==> src/rtl/hilo_muldiv_unit.sv <==
// hilo_muldiv_unit: iterative mult/div that owns the HI/LO registers.
// Radix-2 shift-add multiply and restoring divide, one bit per clock.
module hilo_muldiv_unit #(
  parameter int WIDTH = 32
) (
  input  logic             clk,
  input  logic             rst,
  input  logic             start,
  input  logic [1:0]       op,
  input  logic [WIDTH-1:0] read_data_1,
  input  logic [WIDTH-1:0] read_data_2,
  input  logic             mthi,
  input  logic             mtlo,
  input  logic [WIDTH-1:0] wdata,
  output logic             busy,
  output logic             done,
  output logic [WIDTH-1:0] hi,
  output logic [WIDTH-1:0] lo,
  output logic             div_by_zero
);

  localparam int CW = (WIDTH > 1) ? $clog2(WIDTH) : 1;

  typedef enum logic [1:0] {
    IDLE,
    RUN,
    FIX
  } state_t;

  state_t          state;
  logic [CW-1:0]   cnt;
  logic            is_div;
  logic            neg_q;
  logic            neg_r;
  logic            dbz;
  logic [WIDTH-1:0] acc;
  logic [WIDTH-1:0] mq;
  logic [WIDTH-1:0] opb;

  logic             a_neg;
  logic             b_neg;
  logic [WIDTH-1:0] a_mag;
  logic [WIDTH-1:0] b_mag;
  logic             rt_zero;

  logic [WIDTH:0]   mul_sum;
  logic [WIDTH:0]   div_shift;
  logic             div_ge;
  logic [WIDTH-1:0] div_rem;
  logic [WIDTH-1:0] acc_nx;
  logic [WIDTH-1:0] mq_nx;

  logic [2*WIDTH-1:0] prod;
  logic [2*WIDTH-1:0] prod_fix;
  logic [WIDTH-1:0]   quo_fix;
  logic [WIDTH-1:0]   rem_fix;

  always_comb begin
    a_neg   = op[0] & read_data_1[WIDTH-1];
    b_neg   = op[0] & read_data_2[WIDTH-1];
    a_mag   = a_neg ? -read_data_1 : read_data_1;
    b_mag   = b_neg ? -read_data_2 : read_data_2;
    rt_zero = (read_data_2 == '0);
  end

  // acc holds the running high product or the partial remainder;
  // mq holds the multiplier or the dividend/quotient bits.
  always_comb begin
    mul_sum   = {1'b0, acc};
    if (mq[0]) begin
      mul_sum = {1'b0, acc} + {1'b0, opb};
    end
    div_shift = {acc, mq[WIDTH-1]};
    div_ge    = (div_shift >= {1'b0, opb});
    div_rem   = div_shift[WIDTH-1:0] - opb;
    acc_nx    = mul_sum[WIDTH:1];
    mq_nx     = {mul_sum[0], mq[WIDTH-1:1]};
    if (is_div) begin
      if (div_ge) begin
        acc_nx = div_rem;
        mq_nx  = {mq[WIDTH-2:0], 1'b1};
      end else begin
        acc_nx = div_shift[WIDTH-1:0];
        mq_nx  = {mq[WIDTH-2:0], 1'b0};
      end
    end
  end

  always_comb begin
    prod     = {acc, mq};
    prod_fix = neg_q ? -prod : prod;
    quo_fix  = neg_q ? -mq : mq;
    rem_fix  = neg_r ? -acc : acc;
  end

  always_ff @(posedge clk) begin
    if (rst) begin
      state       <= IDLE;
      hi          <= '0;
      lo          <= '0;
      busy        <= 1'b0;
      done        <= 1'b0;
      div_by_zero <= 1'b0;
      cnt         <= '0;
      is_div      <= 1'b0;
      neg_q       <= 1'b0;
      neg_r       <= 1'b0;
      dbz         <= 1'b0;
      acc         <= '0;
      mq          <= '0;
      opb         <= '0;
    end else begin
      done <= 1'b0;
      unique case (state)
        IDLE: begin
          if (start) begin
            is_div      <= op[1];
            neg_q       <= a_neg ^ b_neg;
            neg_r       <= a_neg;
            acc         <= '0;
            mq          <= a_mag;
            opb         <= b_mag;
            cnt         <= CW'(WIDTH - 1);
            div_by_zero <= 1'b0;
            busy        <= 1'b1;
            dbz         <= op[1] & rt_zero;
            state       <= (op[1] & rt_zero) ? FIX : RUN;
          end else begin
            if (mthi) hi <= wdata;
            if (mtlo) lo <= wdata;
          end
        end
        RUN: begin
          acc <= acc_nx;
          mq  <= mq_nx;
          cnt <= cnt - 1'b1;
          if (cnt == '0) state <= FIX;
        end
        FIX: begin
          if (dbz) begin
            div_by_zero <= 1'b1;
          end else if (is_div) begin
            hi <= rem_fix;
            lo <= quo_fix;
          end else begin
            hi <= prod_fix[2*WIDTH-1:WIDTH];
            lo <= prod_fix[WIDTH-1:0];
          end
          busy  <= 1'b0;
          done  <= 1'b1;
          state <= IDLE;
        end
        default: state <= IDLE;
      endcase
    end
  end

endmodule

==> config.mk <==
export PLATFORM = asap7
export DESIGN_NAME = hilo_muldiv_unit
export DESIGN_NICKNAME = d
export VERILOG_FILES = /design/src/rtl/hilo_muldiv_unit.sv
export SDC_FILE = /design/constraint.sdc
export NUM_CORES = 1
export LEC_CHECK = 0
export BUFFER_PORTS_ARGS = -buffer_cell BUFx2_ASAP7_75t_R
export CAP_MARGIN = 15
export CORE_MARGIN = 0.5
export CORE_UTILIZATION = 45
export CORNER = TC
export CTS_BUF_LIST = BUFx8_ASAP7_75t_R
export CTS_CLUSTER_DIAMETER = 15
export CTS_CLUSTER_SIZE = 40
export DETAILED_ROUTE_END_ITERATION = 12
export PLACE_DENSITY = 0.67
export SETUP_SLACK_MARGIN = 20.0
export SLEW_MARGIN = 20
export SYNTH_ARGS = -nofsm -noshare
export SYNTH_HDL_FRONTEND = slang
export SYNTH_SLANG_ARGS = --single-unit
==> constraint.sdc <==
# times in ps, capacitances in fF
create_clock -name clk -period 470 [get_ports clk]
set_input_delay 23.5 -clock clk [delete_from_list [all_inputs] [get_ports clk]]
set_output_delay 23.5 -clock clk [all_outputs]
set_load 2 [all_outputs]
==> results.cfg, run 1 <==
[placement]
dp_hpwl_um = 5910
portBuffers = 169
placed_cell_area_sq_um = 284
routabilityCongestion = 0.637
dp_worst_setup_slack_ps = -3.72
dpl.cell_count = 2594

[critical_path]
r2r_cells = 12
worstPathMaxFanout = 4
timing.rr.end = acc[29]
required_ps = 535
end_kind = register
r2r_start = opb[0]
rrSetupSlack_ps = 14
setup.worst_path.class = reg -> reg
critPathLaunchType = register
cp_data_arrival_time_ps = 521

[yosys]
syn_nets = 2394
ys_seq_area_share_pct = 19.0
yosys_warnings = 1
synthArstFlopShare_pct = 0
synth_area_sq_um = 267
synth_compound_gate_area_share_pct = 32.0
synthAdderAreaFrac_pct = 2.22
ys_seq_elements = 174
ys_types = 40
synth-xor-area-share_pct = 14.9
synth_cells = 2289
synth_simple_gate_area_share_pct = 23.6
ys.flop_type = DFFHQNx1
avgSynthCellArea_sq_um = 0.116
synth_comb_area_leader = compound AO/OA/AOI/OAI gates

[timing]
drv_slew = 0
setup_slack_ps = 14.1
worstMarginPinSlew_ps = 219
max_slew_margin_pct = 31.6
fin_skew_ps = 6.28
grt_setup_unrepaired = true
fin_crit_ps = 456
hold_viol = 0
setup_viol = 0
finalCritPeriodShare_pct = 97.0
fmax_mhz = 2190

[clock_tree]
cts.sinks = 174
clock_latency_ps = 73
htreeDepth = 4
path_clk_slew_ps = 21
cts_buffers = 17
max-clock-path-buffers = 2
cts_root_buf = BUFx8
cts_tree = built

[final_layout]
final_cells = 2688
drive_gt1_share_pct = 50.2
syn_to_final_growth_pct = 11.0
fin_util_pct = 50.8
fin_nets = 2602
fillers = 3017
seqCellArea_sq_um = 51.0
final_common_cell = AO21x1
multi_input_area_sq_um = 194
fin_area_sq_um = 296
diodes = 0
final_cell_mix = 250 x AO21x1, 204 x BUFx2, 191 x XNOR2x2

[die]
dieHeight_um = 25.3
rows = 89
ioPinCount = 170
core_sq_um = 583
design.die.area_sq_um = 642
die_w_um = 25.3
start_util_pct = 45.8

[pwr]
power-per-cell-area_mw_per_mm2 = 5660
leakagePower_nw = 290
power.switching_mw = 0.634
p_comb_share_pct = 47.0
ir_worst_vdd_mv = 2.19
intPower_mw = 1.04
power_mw = 1.67
p_seq_share_pct = 32.0
p_clk_share_pct = 21.0
switching_share_pct = 37.9

[drt]
num_vias = 23100
wirelength_um = 7690
ant_nets = 0
first_pass_iters = 4
wl_per_cell_um = 2.86
via_per_inst = 8.61
drt-initial-drc-count = 625
drc = 0

[run]
maxCapViolations = 0

[worst_hold_path]
hp-class = in -> reg
hold_depth = 3
min_to = neg_q
holdCritStartpoint = op[0]

[global_routing]
grt_pass1_wl_um = 11200
track_usage_pct = 14.1
grt-ovfl-total = 0
grt_pass1_vias = 19800
grt_max_degree = 90

[run_status]
outcome = complete, no violations
==> registers in the layout, summed over array words and instances, names as in the netlist <==
| signal | flops |
|---|---|
| acc | 32 |
| mq | 32 |
| cnt | 5 |
| is_div | 1 |
| neg_r | 1 |
| done | 1 |
| neg_q | 1 |
| state | 2 |
| div_by_zero | 1 |
| busy | 1 |
| hi | 32 |
| opb | 32 |
| dbz | 1 |
| lo | 32 |
==> routing by layer <==
layer  wire length, um  global-route usage, %  vias to the layer above  share of wire [%]
M7                   0                      0                        -                  0
M6                   5                      0                        0              0.065
M5                 189                   2.81                        5                2.5
M4                1020                   4.16                      183                 13
M3                3580                   27.0                     1779                 47
M2                2900                   34.5                    12700                 38
M1                   -                      -                     8497                  -
==> cell usage after synthesis (all sizes together) (52+ instances only) <==
cell type / n / area, sq um
INV: 175 / 7.68
XNOR2: 191 / 30.6
AND3: 101 / 8.84
OR3: 99 / 8.66
XOR2: 57 / 9.14
OR2: 75 / 6.56
NAND2: 135 / 11.8
AO21: 254 / 22.2
BUF: 195 / 14.2
AND2: 143 / 12.5
OA21: 141 / 14.4
OAI21: 52 / 6.07
DFFHQN: 174 / 50.7
OA211: 138 / 16.1
==> final cells by class <==
cell class                 instances  share of cell area [%]
clock buffer                      17                    1.01
clock inverter                    15                    1.06
inverter                         175                    2.62
multi-input combinational       1745                    65.7
sequential                       174                    17.2
tap                              178                    1.75
timing repair buffer             384                    10.6
==> worst max-delay path, cell delays in order, from the launching register on <==
cell	delay, ps
DFFHQNx1	67
OR2x2	32
FAx1	26
INVx1	13
MAJx2	30
OA21x2	29
OR4x1	41
AND3x2	25
OR5x1	46
OA211x2	41
OR5x1	37
AO221x1	31
AO32x1	29
==> worst max path at each step <==
stage              startpoint  slack [ps]       end
2_1_floorplan          acc[0]           3   acc[29]
3_3_place_gp   read_data_2[4]        -0.9  state[1]
3_5_place_dp   read_data_2[4]          -4  state[1]
4_1_cts                acc[1]           9   acc[29]
5_1_grt                opb[0]           8   acc[29]
6_report               opb[0]          14   acc[29]
==> per-stage QoR <==
| stage | hold WS, ps | TNS (ps) |
|---|---|---|
| 3_3_place_gp | 58.3 | -0.880 |
| 4_1_cts | 1.14 | 0 |
| 5_1_grt | 1.18 | 0 |
| 6_report | 5.68 | 0 |
| 2_1_floorplan | 34.2 | 0 |
| 3_5_place_dp | 58.4 | -3.72 |
==> power groups by stage <==
| stage | Clock, mW | Combinational [mW] | Sequential [mW] |
|---|---|---|---|
| after floorplan | 0 | 0.643 | 0.535 |
| after global placement | 0 | 0.756 | 0.553 |
| after global routing | 0.365 | 0.812 | 0.538 |
| after detailed placement | 0 | 0.761 | 0.553 |
| after CTS | 0.352 | 0.771 | 0.536 |
| final | 0.352 | 0.786 | 0.536 |
==> kinds of logic (layout without fill, tap and decap cells) <==
family | after synthesis | in the layout
AO/OA/AOI/OAI | 762 | 762
XOR/XNOR | 248 | 248
adder cells (fa/ha/maj) | 44 | 44
buffers and inverters | 370 | 591
flip-flops | 174 | 174
AND/OR/NAND/NOR | 691 | 691
==> timing repair <==
item	4_1_cts	5_1_grt
setup buffers	11	16
pin swaps	1	15
setup endpoints to repair	8	19
hold buffers	35	0
gates resized for setup	12	10
hold endpoints to repair	29	0
Power figures use the tool's default switching activity.
==> inputs of run 2 (changes only) <==
--- a/config.mk
+++ b/config.mk
@@ -14,7 +14,6 @@
 export CTS_CLUSTER_DIAMETER = 15
 export CTS_CLUSTER_SIZE = 40
 export DETAILED_ROUTE_END_ITERATION = 12
-export PLACE_DENSITY = 0.67
 export SETUP_SLACK_MARGIN = 20.0
 export SLEW_MARGIN = 20
 export SYNTH_ARGS = -nofsm -noshare
==> constraint.sdc (replaced) <==
# times in ps, capacitances in fF
create_clock -name clk -period 500 [get_ports clk]
set_input_delay 25 -clock clk [delete_from_list [all_inputs] [get_ports clk]]
set_output_delay 25 -clock clk [all_outputs]
set_load 2 [all_outputs]
==> results.cfg, run 2 (synthesis results as in run 1) <==
[run_status]
outcome = complete, no violations

[timing]
grt_setup_unrepaired = true
max_slew_margin_pct = 37.5
fin_skew_ps = 8.14
hold_viol = 0
setup_viol = 0
finalCritPeriodShare_pct = 96.3
setup_slack_ps = 18.3
tns_ps = 0
worstMarginPinSlew_ps = 200
fin_crit_ps = 482
drv_slew = 0
fmax_mhz = 2080

[drt]
wirelength_um = 7790
m4WireLength_um = 782
wl_per_cell_um = 2.97
routed.top_layer = M5
drt-initial-drc-count = 577
drc = 0
num_vias = 22900
first_pass_iters = 4
wl_m2_um = 3190
ant_nets = 0
route.m3.wl_um = 3670
via_per_inst = 8.71

[critical_path]
worstPathMaxFanout = 20
required_ps = 565
rrSetupSlack_ps = 18
cp_data_arrival_time_ps = 547
critPathLaunchType = register
setup.worst_path.class = reg -> reg
end_kind = register

[pwr]
p_seq_share_pct = 32.8
power-per-cell-area_mw_per_mm2 = 5390
power.switching_mw = 0.597
p_comb_share_pct = 46.0
intPower_mw = 0.964
switching_share_pct = 38.3
leakagePower_nw = 277
ir_worst_vdd_mv = 2.09
p_clk_share_pct = 21.2

[final_layout]
fin_nets = 2539
diodes = 0
fillers = 3077
multi_input_area_sq_um = 194
seqCellArea_sq_um = 50.9
drive_gt1_share_pct = 48.4
syn_to_final_growth_pct = 8.56
final_common_cell = AO21x1
final_cell_mix = 253 x AO21x1, 210 x BUFx2, 191 x XNOR2x2

[placement]
dp_hpwl_um = 6020
dp_worst_setup_slack_ps = 2.91
routabilityCongestion = 0.624
portBuffers = 169

[die]
die_w_um = 25.3
core_sq_um = 583
dieHeight_um = 25.3
start_util_pct = 45.8
design.die.area_sq_um = 642
rows = 89
ioPinCount = 170

[clock_tree]
path_clk_slew_ps = 23
cts_root_buf = BUFx8
htreeDepth = 4
cts_buffers = 17
clock_latency_ps = 75
cts.sinks = 174
max-clock-path-buffers = 2
cts_tree = built

[worst_hold_path]
hp-class = in -> reg

[global_routing]
grt_max_degree = 90
grt-ovfl-total = 0
grt_pass1_vias = 19500
grt_pass1_wl_um = 11300
track_usage_pct = 14.3

[run]
maxCapViolations = 0
run 2: cell count changes in the layout (fill, tap and decap cells not counted), sizes merged:
cell / before / now
CKINVDC: 7 / 6
BUF: 401 / 338
INV: 183 / 184
run 2: worst max-delay path, cell delays in order, from the launching register on:
cell      delay (ps)
DFFHQNx1          86
XNOR2x2           51
AND2x2            28
AND2x2            25
AND3x1            19
OA211x2           46
OR3x1             41
AOI21x1           37
BUFx6f            37
OA211x2           36
AOI221x1          12
AO32x1            40
run 2: layout make-up:
class | count | area share (%)
multi-input combinational | 1745 | 67.0
clock buffer | 17 | 1.03
sequential | 174 | 17.6
tap | 178 | 1.79
timing repair buffer | 321 | 8.88
inverter | 175 | 2.67
clock inverter | 15 | 1.02
run 2: power by group through the flow:
stage	Combinational [mW]	Sequential (mW)	Clock, mW
after floorplan	0.604	0.502	0
after global placement	0.699	0.527	0
after detailed placement	0.703	0.528	0
after CTS	0.710	0.511	0.334
after global routing	0.743	0.514	0.346
final	0.719	0.512	0.331
run 2: worst paths after layout:
check / startpoint / end / depth (start not counted)
setup reg to reg: acc[18] / acc[8] / 11
setup / recovery: acc[18] / acc[8] / 11
hold reg to reg: lo[8] / lo[8] / 1
hold / removal: read_data_1[12] / mq[12] / 4
run 2: per-stage QoR:
step / hold WS [ps] / util, % / total power, mW / cell area, sq um / std cells
after detailed placement: 58.1 / 48.1 / 1.23 / 280 / 2549
after floorplan: 35.7 / - / 1.11 / 267 / 2289
after CTS: 0.00652 / 49.6 / 1.56 / 289 / 2619
final: 4.60 / 49.7 / 1.56 / 289 / 2625
after global placement: 58.2 / 48.1 / 1.23 / 280 / 2549
after global routing: 0.488 / 49.7 / 1.60 / 289 / 2625
run 2: repair_timing:
action | in CTS | in global routing
setup buffers | 2 | 1
pin swaps | 0 | 1
endpoints found under the setup margin | 1 | 12
hold buffers | 36 | 5
resized for setup | 0 | 11
endpoints found under the hold margin | 32 | 5
run 2: routing by layer:
metal,up-vias,track usage [%]
M7,-,0
M6,0,0
M5,0,2.47
M4,178,3.00
M3,1575,27.8
M2,12700,36.1
M1,8371,-
==> inputs of run 3 (changes only) <==
--- a/config.mk
+++ b/config.mk
@@ -14,6 +14,7 @@
 export CTS_CLUSTER_DIAMETER = 15
 export CTS_CLUSTER_SIZE = 40
 export DETAILED_ROUTE_END_ITERATION = 12
+export MAX_ROUTING_LAYER = M5
 export SETUP_SLACK_MARGIN = 20.0
 export SLEW_MARGIN = 20
 export SYNTH_ARGS = -nofsm -noshare
==> results.cfg, run 3 (synthesis results as in run 1) <==
[global_routing]
grt_pass1_wl_um = 11300
grt_pass1_vias = 19400
grt_max_degree = 90
grt-ovfl-total = 0
track_usage_pct = 18.5

[drt]
drc = 0
first_pass_iters = 5
wirelength_um = 7780
ant_nets = 0
wl_m2_um = 3180
via_per_inst = 8.56
num_vias = 22500
drt-initial-drc-count = 597
routed.top_layer = M5
m4WireLength_um = 818
route.m3.wl_um = 3640
wl_per_cell_um = 2.95

[placement]
portBuffers = 169
dp_worst_setup_slack_ps = 0.700
dp_hpwl_um = 6010
routabilityCongestion = 0.684
placed_cell_area_sq_um = 281

[critical_path]
slowest_delay_ps = 65
setup.worst_path.class = reg -> reg
worst_path_max_delay_cell = DFFHQNx1
cp_data_arrival_time_ps = 550
worstPathMaxFanout = 23
critPathLaunch = acc[13]
timing.rr.end = acc[1]
required_ps = 565
critPathLaunchType = register
end_kind = register
crit_family = simple AND/OR/NAND/NOR gates
r2r_cells = 12
rrSetupSlack_ps = 15
worst-path-buf-inv = 2
r2r_start = acc[13]
worstPathCellList = BUFx6f, XNOR2x2, AND2x2, AND3x1, AND3x1, OA211x2, OR3x1, AO21x2, BUFx10, AND2x4, OR3x1, AO32x1

[clock_tree]
clock_latency_ps = 73
cts_root_buf = BUFx8
max-clock-path-buffers = 2
path_clk_slew_ps = 21
cts_buffers = 17
cts.sinks = 174
htreeDepth = 4
cts_tree = built

[timing]
drv_slew = 0
fin_skew_ps = 6.38
finalCritPeriodShare_pct = 97.1
max_slew_margin_pct = 39.9
setup_slack_ps = 14.7
hold_viol = 0
fin_crit_ps = 485
fmax_mhz = 2060
setup_viol = 0
worstMarginPinSlew_ps = 192
hold_ws_ps = 4.75
tns_ps = 0
grt_setup_unrepaired = true

[die]
dieHeight_um = 25.3
core_sq_um = 583
design.die.area_sq_um = 642
rows = 89
ioPinCount = 170
start_util_pct = 45.8
die_w_um = 25.3

[final_layout]
syn_to_final_growth_pct = 9.18
diodes = 0
seqCellArea_sq_um = 50.9
final_common_cell = AO21x1
multi_input_area_sq_um = 194
final_cell_mix = 252 x AO21x1, 206 x BUFx2, 191 x XNOR2x2
fillers = 3095
drive_gt1_share_pct = 48.6
fin_nets = 2550
fin_area_sq_um = 291

[worst_hold_path]
hp-class = in -> reg
hold_depth = 3
min_to = neg_q
holdCritStartpoint = op[0]

[pwr]
p_seq_share_pct = 32.7
leakagePower_nw = 280
power-per-cell-area_mw_per_mm2 = 5380
ir_worst_vdd_mv = 1.84
intPower_mw = 0.966
p_comb_share_pct = 46.1
switching_share_pct = 38.2
p_clk_share_pct = 21.2
power.switching_mw = 0.598

[run]
maxCapViolations = 0

[run_status]
outcome = complete, no violations
[run 3: changes by cell type in the layout (fill, tap and decap cells not counted), moves of 2 or more]
cell and change:
BUFx2 -4, INVx3 -2, CKINVDCx5p33 +2, BUFx3 +15, INVx2 +3, INVx4 -3
[run 3: worst max path at each step]
stage,cells past startpoint,end
after global placement,11,state[1]
after detailed placement,11,state[1]
after floorplan,13,acc[29]
final,12,acc[1]
after global routing,12,acc[29]
after CTS,12,acc[1]
[run 3: tightest hold or removal path, stage by stage]
cell and delay, ps:
BUFx2 25, AND3x1 19, OA21x2 22
[run 3: timing repair]
item                       4_1_cts  5_1_grt
pin swaps                        0        3
setup buffers                    4        5
hold buffers                    37        0
resized for setup                2       10
setup endpoints to repair        4       14
hold endpoints to repair        33        0
[run 3: final cells by class]
cell class                 count  share of cell area [%]
clock inverter                14                    1.18
sequential                   174                    17.5
inverter                     175                    2.66
clock buffer                  17                    1.02
tap                          178                    1.78
timing repair buffer         332                    9.21
multi-input combinational   1745                    66.7
[run 3: power by group through the flow]
stage	clock [mW]	sequential, mW	combinational [mW]
4_1_cts	0.333	0.510	0.712
5_1_grt	0.348	0.513	0.745
3_5_place_dp	0	0.527	0.704
2_1_floorplan	0	0.502	0.604
6_report	0.332	0.511	0.722
3_3_place_gp	0	0.526	0.701
[run 3: stage by stage]
stage	power, mW	util (%)	cells
after global placement	1.23	48.2	2558
after detailed placement	1.23	48.2	2558
final	1.56	50.0	2635
after CTS	1.56	49.8	2630
after global routing	1.61	50.0	2635
after floorplan	1.11	-	2289
[run 3: per-layer routing]
metal	track usage, %	up-vias
M3	27.3	1554
M2	35.8	12400
M5	2.52	0
M4	3.50	165
M1	-	8392
M6	-	0
M7	-	-
